==> src/rtl/fixed_point_div.sv <==
// fixed_point_div: sign-magnitude fixed-point divider, one restoring step per clock.
// Latency: result at edge k+N+1 after start at edge k (N = BITSIZE-1+FRAC); k+1 for a zero divisor.
// Backpressure: none; start is honoured only while idle (busy=0), requests made while busy are dropped.
//
// Ports:
//   clk, rst     - rising-edge clock, asynchronous active-high reset
//   start, A, B  - request, dividend and divisor (sign-magnitude, FRAC fractional bits)
//   Q            - registered quotient (sign-magnitude), held until the next result
//   valid        - one-cycle pulse marking a new Q
//   busy         - high whenever the FSM is not idle
//   div_by_zero  - Q is the saturated result of a zero-magnitude divisor
//   overflow     - Q is saturated because the quotient does not fit the magnitude field
module fixed_point_div #(
  parameter int BITSIZE = 16,
  parameter int FRAC    = 8
) (
  input  logic               clk,
  input  logic               rst,
  input  logic               start,
  input  logic [BITSIZE-1:0] A,
  input  logic [BITSIZE-1:0] B,
  output logic [BITSIZE-1:0] Q,
  output logic               valid,
  output logic               busy,
  output logic               div_by_zero,
  output logic               overflow
);

  localparam int MW = BITSIZE - 1;        // magnitude width
  localparam int N  = MW + FRAC;          // numerator width = number of division steps
  localparam int CW = $clog2(N + 1);

  typedef enum logic [1:0] {IDLE, CALC, DONE} state_t;

  state_t        r_state;
  logic [N-1:0]  r_num;     // shifted dividend magnitude, consumed MSB first
  logic [N-1:0]  r_quo;     // raw quotient, built LSB first
  logic [MW-1:0] r_den;     // divisor magnitude
  logic [MW-1:0] r_rem;     // partial remainder, always < r_den
  logic          r_sign;
  logic [CW-1:0] r_cnt;

  logic [MW:0]   w_trial;
  logic          w_ge;
  logic [MW-1:0] w_diff;
  logic [MW-1:0] w_rem_next;
  logic          w_dz;
  logic          w_ovf;
  logic [MW-1:0] w_mag;

  // Restoring step: bring down the next numerator bit and subtract if it fits.
  assign w_trial    = {r_rem, r_num[N-1]};
  assign w_ge       = (w_trial >= {1'b0, r_den});
  // When w_ge holds the true difference is below r_den, so the low MW bits of the
  // modular subtraction are the whole answer.
  assign w_diff     = w_trial[MW-1:0] - r_den;
  assign w_rem_next = w_ge ? w_diff : w_trial[MW-1:0];

  assign w_dz  = (r_den == '0);
  assign w_ovf = |r_quo[N-1:MW];
  assign w_mag = r_quo[MW-1:0];

  always_ff @(posedge clk or posedge rst) begin
    if (rst) begin
      r_state     <= IDLE;
      r_num       <= '0;
      r_quo       <= '0;
      r_den       <= '0;
      r_rem       <= '0;
      r_sign      <= 1'b0;
      r_cnt       <= '0;
      Q           <= '0;
      valid       <= 1'b0;
      busy        <= 1'b0;
      div_by_zero <= 1'b0;
      overflow    <= 1'b0;
    end else begin
      valid <= 1'b0;
      case (r_state)
        IDLE: begin
          if (start) begin
            r_num   <= {A[MW-1:0], {FRAC{1'b0}}};
            r_den   <= B[MW-1:0];
            r_sign  <= A[MW] ^ B[MW];
            r_rem   <= '0;
            r_quo   <= '0;
            r_cnt   <= '0;
            r_state <= CALC;
            busy    <= 1'b1;
          end
        end
        CALC: begin
          if (w_dz) begin
            // Zero divisor skips the iteration so its result lands one edge after start.
            Q           <= {r_sign, {MW{1'b1}}};
            div_by_zero <= 1'b1;
            overflow    <= 1'b0;
            valid       <= 1'b1;
            r_state     <= DONE;
          end else if (r_cnt == CW'(N)) begin
            if (w_ovf) begin
              Q        <= {r_sign, {MW{1'b1}}};
              overflow <= 1'b1;
            end else begin
              // A zero magnitude never carries a negative sign.
              Q        <= {r_sign & (|w_mag), w_mag};
              overflow <= 1'b0;
            end
            div_by_zero <= 1'b0;
            valid       <= 1'b1;
            r_state     <= DONE;
          end else begin
            r_rem <= w_rem_next;
            r_num <= {r_num[N-2:0], 1'b0};
            r_quo <= {r_quo[N-2:0], w_ge};
            r_cnt <= r_cnt + 1'b1;
          end
        end
        DONE: begin
          r_state <= IDLE;
          busy    <= 1'b0;
        end
        default: begin
          r_state <= IDLE;
          busy    <= 1'b0;
        end
      endcase
    end
  end

endmodule

==> config.mk <==
export PLATFORM = asap7
export DESIGN_NAME = fixed_point_div
export DESIGN_NICKNAME = d
export VERILOG_FILES = /design/src/rtl/fixed_point_div.sv
export SDC_FILE = /design/constraint.sdc
export NUM_CORES = 1
export LEC_CHECK = 0
export BUFFER_PORTS_ARGS = -buffer_cell BUFx2_ASAP7_75t_R
export CORE_MARGIN = 1
export CORE_UTILIZATION = 55
export CORNER = BC
export CTS_BUF_LIST = BUFx4_ASAP7_75t_R BUFx8_ASAP7_75t_R
export CTS_CLUSTER_DIAMETER = 40
export DETAILED_ROUTE_END_ITERATION = 8
export PLACE_DENSITY_LB_ADDON = 0.15
export SETUP_SLACK_MARGIN = 2.0
export SLEW_MARGIN = 20
export SYNTH_ARGS = -nofsm -noshare
export SYNTH_HDL_FRONTEND = slang
export SYNTH_SLANG_ARGS = --single-unit
==> constraint.sdc <==
# times in ps, capacitances in fF
create_clock -name clk -period 660 [get_ports clk]
set_input_delay 33 -clock clk [delete_from_list [all_inputs] [get_ports clk]]
set_output_delay 33 -clock clk [all_outputs]
set_load 1 [all_outputs]
Word level (Yosys, flattened, before mapping)
Cells that the tools add are included.
{ "totals": {"output_inout_bits": 20, "register_bits": 104} }
{ "op_classes": {"n_addsub": 2, "n_reduce_logical": 11, "eq_ne": 6, "bitwise_logic": 3, "n_mux": 34, "order_cmp": 1} }
{ "ops": {"columns": ["operator", "count"], "rows": [
  ["two-way mux 23 bit", 6],
  ["case mux 23 bit (2 select lines)", 2],
  ["two-way mux 15 bit", 4],
  ["two-way mux 16 bit", 3],
  ["case mux 15 bit (2 select lines)", 1],
  ["greater-or-equal comparator 16 x 15 -> 1 bit", 1],
  ["zero test 15 bit", 1],
  ["two-way mux 5 bit", 3],
  ["OR reduction 15 bit", 1],
  ["subtractor 15 bit", 1],
  ["case mux 5 bit (2 select lines)", 1],
  ["two-way mux 1 bit", 9],
  ["AND reduction 2 bit", 4],
  ["OR reduction 8 bit", 1],
  ["two-way mux 2 bit", 3],
  ["!= test 2 bit, second input constant", 3],
  ["adder 5 x 1 -> 5 bit, second input constant", 1],
  ["equality test 5 bit, second input constant", 1],
  ["case mux 2 bit (2 select lines)", 1],
  ["AND reduction 4 bit", 1],
  ["nonzero test 2 bit", 2],
  ["!= test 3 bit, second input constant", 1],
  ["equality test 2 x 1 -> 1 bit, second input constant", 1],
  ["zero test 2 bit", 1],
  ["other kinds (4)", 4]
]} }

Depth between registers and ports, before layout
Gate-level depths: netlist of run 1.
{ "logic_depth": {"word_depth": 5, "ltp_mapped": 12} }

Worst setup path before layout of run 1
Ideal clock, no wire load.
{ "synth_path": {"path_type": "flip-flop to flip-flop", "start": "register r_den[0]", "end": "register r_rem[11]", "path_slack_ps": 383.8, "n_path_buf": 2, "t_arrival_ps": 270.9, "period_less_slack_ps": 276.2, "stages_incl_launch_ff": 13, "cell_sequence": "DFFASRHQNx1 > INVx1 > AND2x2 > FAx1 > INVx1 > MAJx2 > AO211x2 > AO21x1 > AO32x1 > BUFx3 > BUFx6f > AO32x1 > AO21x1"} }
{ "synth_via": {"elab_chain_len": 5, "elab_cells_between_ends": 9} }
{ "synth_rtl": {"columns": ["item", "line_no", "source"], "rows": [
  ["from (decl)", "38", "logic [MW-1:0] r_den;"],
  ["from (signal assigned)", "83", "r_den <= B[MW-1:0];"],
  ["subtractor 15 bit or greater-or-equal comparator 16 x 15 -> 1 bit (tied branches)", "56, 53", null],
  ["two-way mux 15 bit", "57", "assign w_rem_next = w_ge ? w_diff : w_trial[MW-1:0];"],
  ["two-way mux 15 bit", "100", "end else if (r_cnt == CW'(N)) begin"],
  ["two-way mux 15 bit", "93", "if (w_dz) begin"],
  ["case mux 15 bit (2 select lines)", "79", "case (r_state)"],
  ["to (signal assigned)", "113", "r_rem <= w_rem_next;"],
  ["to (decl)", "39", "logic [MW-1:0] r_rem;"]
]} }
Parallel ways exist; a longest one is shown, timed or not. The select of a mux whose other input is x is not followed.
A chain may end at the register's enable or synchronous reset.

Worst setup path after layout of run 1
{ "layout_path": {"start": "register r_den[0]", "end": "register r_num[9]"} }
{ "layout_via": {"elab_chain_len": 3} }
{ "layout_rtl": {"columns": ["item", "line_no", "source"], "rows": [
  ["zero test 15 bit", "59", "assign w_dz = (r_den == '0);"],
  ["!= test 2 bit (no line)", null, null],
  ["AND reduction 4 bit (no line)", null, null],
  ["to (signal assigned)", "82", "r_num <= {A[MW-1:0], {FRAC{1'b0}}};"],
  ["to (signal assigned)", "114", "r_num <= {r_num[N-2:0], 1'b0};"],
  ["to (decl)", "36", "logic [N-1:0] r_num;"]
]} }
Every way passes these cells.

==> implementation parameters, run 1 <==
Parameter                              Value

Synth
  Adder-cell area share of the yosys netlist    1.08%
  Simple-gate share of the synthesized area    20.0%
  Portion of synthesized cell area occupied by the leading cell type    45.6%
  Leading area contributor after synthesis    DFFASRHQNx1
  Post-synthesis compound-gate area fraction    22.9%
  Cell count after synthesis    536
  Parity-gate share of the synthesized area counting xor and xnor cells    4.42%
  Portion of the post-synthesis area used by sequential elements    45.6%
  Synthesized area per cell    0.149 µm²
  Synth unique cells    39
  Flip-flop and latch count after synthesis    96
  Largest family of logic cells by synthesized area    compound AO/OA/AOI/OAI gates
  Post-synth top flop    DFFASRHQNx1
  Ranking of synthesized cells by area    DFFASRHQNx1, OAI21x1, AOI21x1
  Share of flip-flops with an asynchronous set or reset after synthesis    100%
  Syn Std Cell Area    79.8 µm²
  Synth Warn #    1

Global routing
  Number of global-route vias before repair    5048
  Largest net degree at the start of global routing    70
  Global Route Usage Sum    9.34%
  Leftover overflow at the end of global routing    0
  Global-route wire length before repair    2.39 mm

Setup path
  Minimum setup slack among reg-to-reg paths    316 ps
  CP Max Fanout    50
  Worst-case reg-to-reg path depth    8
  Type of the worst setup path    register to register
  Data arrival at the endpoint of the critical path    379 ps
  WP data required    695 ps
  Critical Path Sink Type    register
  Critical Path Start Type    register

STA
  Endpoints failing setup    0
  Hold violation total from the final report    0
  Peak Freq    2.91 GHz
  Final slew viol count    0
  Final worst path period share    52.1%
  Rel. slew slack    40.6%
  Post-Route Setup TNS    0 ps
  Worst slew pin tran    190 ps
  RSZ-0062 raised after global routing    no
  Largest clock skew in the final design    3.64 ps
  Min Tclk post-route    344 ps

Pwr
  IR drop worst, VDD    3340 µV
  Static Leakage    44.9 nW
  Power per cell area    13600 nW/µm²
  Combinational fraction of design power    56.5%
  Register share of total power    33.6%
  Total net switching power    510 µW
  Cell-internal power    727 µW
  Total power consumption of the routed design    1.24 mW
  Switching portion of total power    41.2%
  Clock power share    9.9%

Routing
  Post-DRT Antenna Nets    0
  Detailed Route WL    1.47 mm
  Number of remaining DRC errors    0
  Vias per cell    7.21
  DR pass1 iterations    4
  Routed via count    5577
  Iter 0 DRT Violations    166
  Per-cell routed wire length    1.90 µm

Clocking
  Number of buffers on the longest clock path    2
  Clock buffers created by TritonCTS    9
  H-tree level count    3
  Clock Sink Count    96
  Clock network latency to the later pin of the worst-skew pair    49 ps
  Count of instances resized after the clock tree is built    0
  Clock tree from TritonCTS    built
  Clock-pin transition on the worst setup and hold timing paths    21 ps
  Cell at the root of the clock tree    BUFx4

Placement
  Buffers added on ports    54
  Detailed placer's ending HPWL    1.05 mm
  GP Congestion    0.540
  Placed insts    749

Floorplanning
  Initial core utilization    56.0%
  Rows    44
  Core Footprint    142 µm²
  X dimension of the die    14.0 µm
  Die Span Y    14.0 µm
  IO Count    55
  Die area    197 µm²

Final layout
  Area delta synth->final    13.8%
  Fraction of final layout cells sized beyond drive strength 1    28.9%
  Most used cells in the layout excluding fill and tap cells    DFFASRHQNx1, TIEHIx1, BUFx2, INVx1, OR3x1
  Post-layout instance count excluding filler cells    773
  Net total in the final layout    717
  Diode count    0

Outcome
  Result of the run    complete, no violations

Job
  Max-cap violations    0

Worst hold path
  Cell depth of the worst min-delay path    3
  Classification of the worst-slack hold path    input port to register
## final cells by class
| cell class | count | area [µm²] |
|---|---|---|
| clock inverters | 4 | 0.569 |
| fillers | 785 | 51.6 |
| repair buffers | 65 | 4.77 |
| multi-input cells | 358 | 38.6 |
| inverters | 55 | 2.51 |
| flip-flops and latches | 96 | 36.4 |
| tie cells | 96 | 4.20 |
| well taps | 88 | 2.57 |
| clock buffers | 11 | 1.20 |
## stage by stage
stage	util, %	area, µm²	hold slack [ps]	setup slack [ps]
after global placement	62.0	88.4	38.3	327
after CTS	63.7	90.8	5.34	321
after floorplan	-	84.0	36.7	384
final	63.7	90.8	6.35	316
after detailed placement	62.0	88.4	38.2	324
after global routing	63.7	90.8	3.80	310
## Yosys cell counts (2+ instances only)
master and number:
DFFASRHQNx1 96, INVx1 53, OR3x1 39, NAND2x1 36, OAI21x1 34, AND3x1 31
AOI21x1 30, AND2x2 22, OA211x2 21, OA21x2 21, AO21x1 19, BUFx2 17
XNOR2x2 16, OR2x2 15, AO32x1 14, AND4x1 13, AO22x1 7, NOR2x1 6
XOR2x2 6, MAJx2 5, BUFx3 4, BUFx6f 4, AND5x1 3, OR4x1 3
AO211x2 2, AO221x1 2, AO31x2 2, AOI211x1 2, INVx4 2, OR5x1 2
## metal layers
metal	track usage, %	wire [µm]	up-vias
M1	-	-	2073
M2	21.4	538	3117
M3	19.7	768	333
M4	1.76	120	54
M5	2.62	43	0
M6	0	0	0
M7	0	0	-
## power groups by stage
stage	logic (mW)	clock network, mW	registers [mW]
floorplan	0.646	0	0.408
global placement	0.687	0	0.420
detailed placement	0.693	0	0.422
CTS	0.696	0.124	0.416
global route	0.724	0.131	0.422
finish	0.699	0.123	0.415
## repair_timing
item,CTS,global route
endpoints found under the hold margin,10,0
hold buffers,9,0
setup buffers,0,0
## final timing paths
check,from,endpoint
hold / removal,B[12],r_den[12]
hold reg to reg,Q[15],Q[15]
max in group asynchronous,rst,r_den[7]
min in group asynchronous,rst,r_den[11]
setup reg to reg,r_den[0],r_num[9]
setup / recovery,r_den[0],r_num[9]
## critical path: stages (launching register included)
cell and delay, ps:
DFFASRHQNx1 54, AND4x1 25, AND5x1 32, AND5x2 37
OR3x2 26, AND2x4 44, INVx4 38, OA211x2 48
AOI21x1 9
## sequential cells by signal, indices dropped and copies added, names as in the netlist
register / cells
valid: 1
r_num: 15
r_quo: 23
overflow: 1
r_cnt: 5
r_den: 15
r_sign: 1
r_state: 2
div_by_zero: 1
busy: 1
r_rem: 15
Q: 16
## cell families (layout without fill, tap and decap cells)
kind of cell,count (synthesis),count (layout)
XOR/XNOR,22,22
buffers and inverters,81,135
other,1,96
AO/OA/AOI/OAI,156,156
adder cells (fa/ha/maj),6,6
AND/OR/NAND/NOR,174,174
flip-flops,96,96
Note: power is estimated with default switching activity, not from simulation.
==> run 2, diff against run 1 <==
clock period = 359 ps   (was 660 ps; I/O delays follow)
==> run 2 against run 1 <==
  * Count of clock-buffer cells in the layout unchanged
  * Global-route usage increased by 0.36 points
  * Core utilization rose by 1.6 points
  * Sequential power grew 85%
  * Total power grew 85%
  * Combinational power up 85%
  * Design area up 2.6%
  * Flip-flop and latch count did not move
  * Sequential share of layout area is 1.0 points lower
  * Largest cell class unchanged
==> implementation parameters, run 2 (synthesis gave the netlist of run 1 again) <==
Parameter                              Value

Outcome
  Result of the run    complete, no violations

Setup path
  Critical Path Slowest Stage Cell    DFFASRHQNx1
  Critical Path Sink Type    register
  Type of the worst setup path    register to register
  Data arrival at the endpoint of the critical path    360 ps
  Critical Path Start Type    register
  Worst-case reg-to-reg path depth    8
  WP data required    394 ps
  Slowest cell delay on critical path    54 ps
  CP Max Fanout    38
  Cells along the critical path    AND4x1, AND5x1, AND5x2, OR3x2, AND2x4, INVx4, OA211x2, AOI21x1

Routing
  DR pass1 iterations    4
  Total routed wire length on the M2 layer    522 µm
  Vias per cell    7.08
  Per-cell routed wire length    1.87 µm
  Total M3 wirelength after detailed routing    812 µm
  Number of remaining DRC errors    0
  Routed via count    5711
  Iter 0 DRT Violations    141
  Total M4 wirelength after detailed routing    130 µm
  Detailed Route WL    1.51 mm
  Post-DRT Antenna Nets    0

Clocking
  Post-CTS Setup Bufs    0
  Number of buffers on the longest clock path    2
  Clock buffers created by TritonCTS    9
  Clock-pin transition on the worst setup and hold timing paths    21 ps
  Clock tree from TritonCTS    built
  Clock network latency to the later pin of the worst-skew pair    49 ps
  Cell at the root of the clock tree    BUFx4
  Clock Sink Count    96
  H-tree level count    3

STA
  Post-Route Setup TNS    0 ps
  Worst slew pin tran    180 ps
  Peak Freq    3.08 GHz
  Endpoints failing setup    0
  Final slew viol count    0
  Min Tclk post-route    325 ps
  RSZ-0062 raised after global routing    no
  Rel. slew slack    43.7%
  Final worst path period share    90.4%
  Hold WS    3.24 ps
  Hold violation total from the final report    0
  Largest clock skew in the final design    3.39 ps
  Worst Slack Setup Final    34.3 ps

Pwr
  Total power consumption of the routed design    2.28 mW
  Power per cell area    24500 nW/µm²
  Static Leakage    46.6 nW
  IR drop worst, VDD    6350 µV

Final layout
  Area delta synth->final    16.7%
  Top Registers    r_quo: 23 flops, Q: 16 flops
  Final Core Density    65.4%
  Net total in the final layout    751
  Diode count    0
  Flip-flop count of the largest register, all copies and words added    23
  Fraction of final layout cells sized beyond drive strength 1    32.3%
  Register bank with the most flops    r_quo
  Most used cells in the layout excluding fill and tap cells    DFFASRHQNx1, TIEHIx1, BUFx2, INVx1, OR3x1

Placement
  Worst slack, placed    44.3 ps
  Buffers added on ports    54
  GP Congestion    0.541
  Detailed placer's ending HPWL    1.07 mm

Floorplanning
  Rows    44
  Die area    197 µm²
  Core Footprint    142 µm²
  Initial core utilization    56.0%
  X dimension of the die    14.0 µm
  IO Count    55
  Die Span Y    14.0 µm

Global routing
  Leftover overflow at the end of global routing    0
  Largest net degree at the start of global routing    50
  Global Route Usage Sum    9.70%
  Global-route wire length before repair    2.49 mm
  Number of global-route vias before repair    5456

Worst hold path
  Cell depth of the worst min-delay path    4
  Classification of the worst-slack hold path    input port to register

Job
  Max-cap violations    0
-- run 2: cell types whose count changed in the layout (fill, tap and decap cells not counted), sizes merged --
cell,delta
INV,+1
CKINVDC,-1
BUF,+34
-- run 2: through the flow --
stage,std cells,cell area [µm²]
after global placement,751,88.6
after floorplan,631,84.0
after detailed placement,751,88.6
after CTS,806,93.0
after global routing,807,93.1
final,807,93.1
-- run 2: final timing paths --
path	slack, ps	startpoint	end
max in group asynchronous	255	rst	r_quo[15]
hold reg to reg	39	r_num[11]	r_num[11]
setup / recovery	34	r_den[5]	r_num[18]
hold / removal	3	B[12]	r_den[12]
setup reg to reg	34	r_den[5]	r_num[18]
min in group asynchronous	4	rst	r_den[10]
-- run 2: area by class of cell --
class                   count  area (µm²)
clock buffers              11        1.20
clock inverters             4       0.350
fillers                   748        49.3
inverters                  55        2.51
multi-input cells         358        38.6
flip-flops and latches     96        36.4
well taps                  88        2.57
tie cells                  96        4.20
repair buffers             99        7.33
-- run 2: repair_timing --
item	4_1_cts	5_1_grt
endpoints found under the hold margin	31	1
hold buffers	40	1
gates resized for setup	0	0
-- run 2: routing by layer --
metal,GRT usage (%),vias to the layer above,part of all wire [%]
M3,20.9,320,54
M4,2.00,49,8.6
M2,21.2,3201,35
M7,0,-,0
M6,0,0,0
M5,3.08,0,3.2
M1,-,2141,-
-- run 2: report_power, final --
| group | switching, mW | internal (mW) |
|---|---|---|
| logic | 0.623 | 0.670 |
| clock network | 0.138 | 0.0868 |
| registers | 0.180 | 0.586 |
| total | 0.941 | 1.34 |
-- run 2: worst max-delay path, delay by kind of cell, from the launching register on --
kind	cells	cell delay, ps
and+or+nand+nor	5	154
DFF	1	54
AOI/OAI and AO/OA	2	54
buffers and inverters	1	37
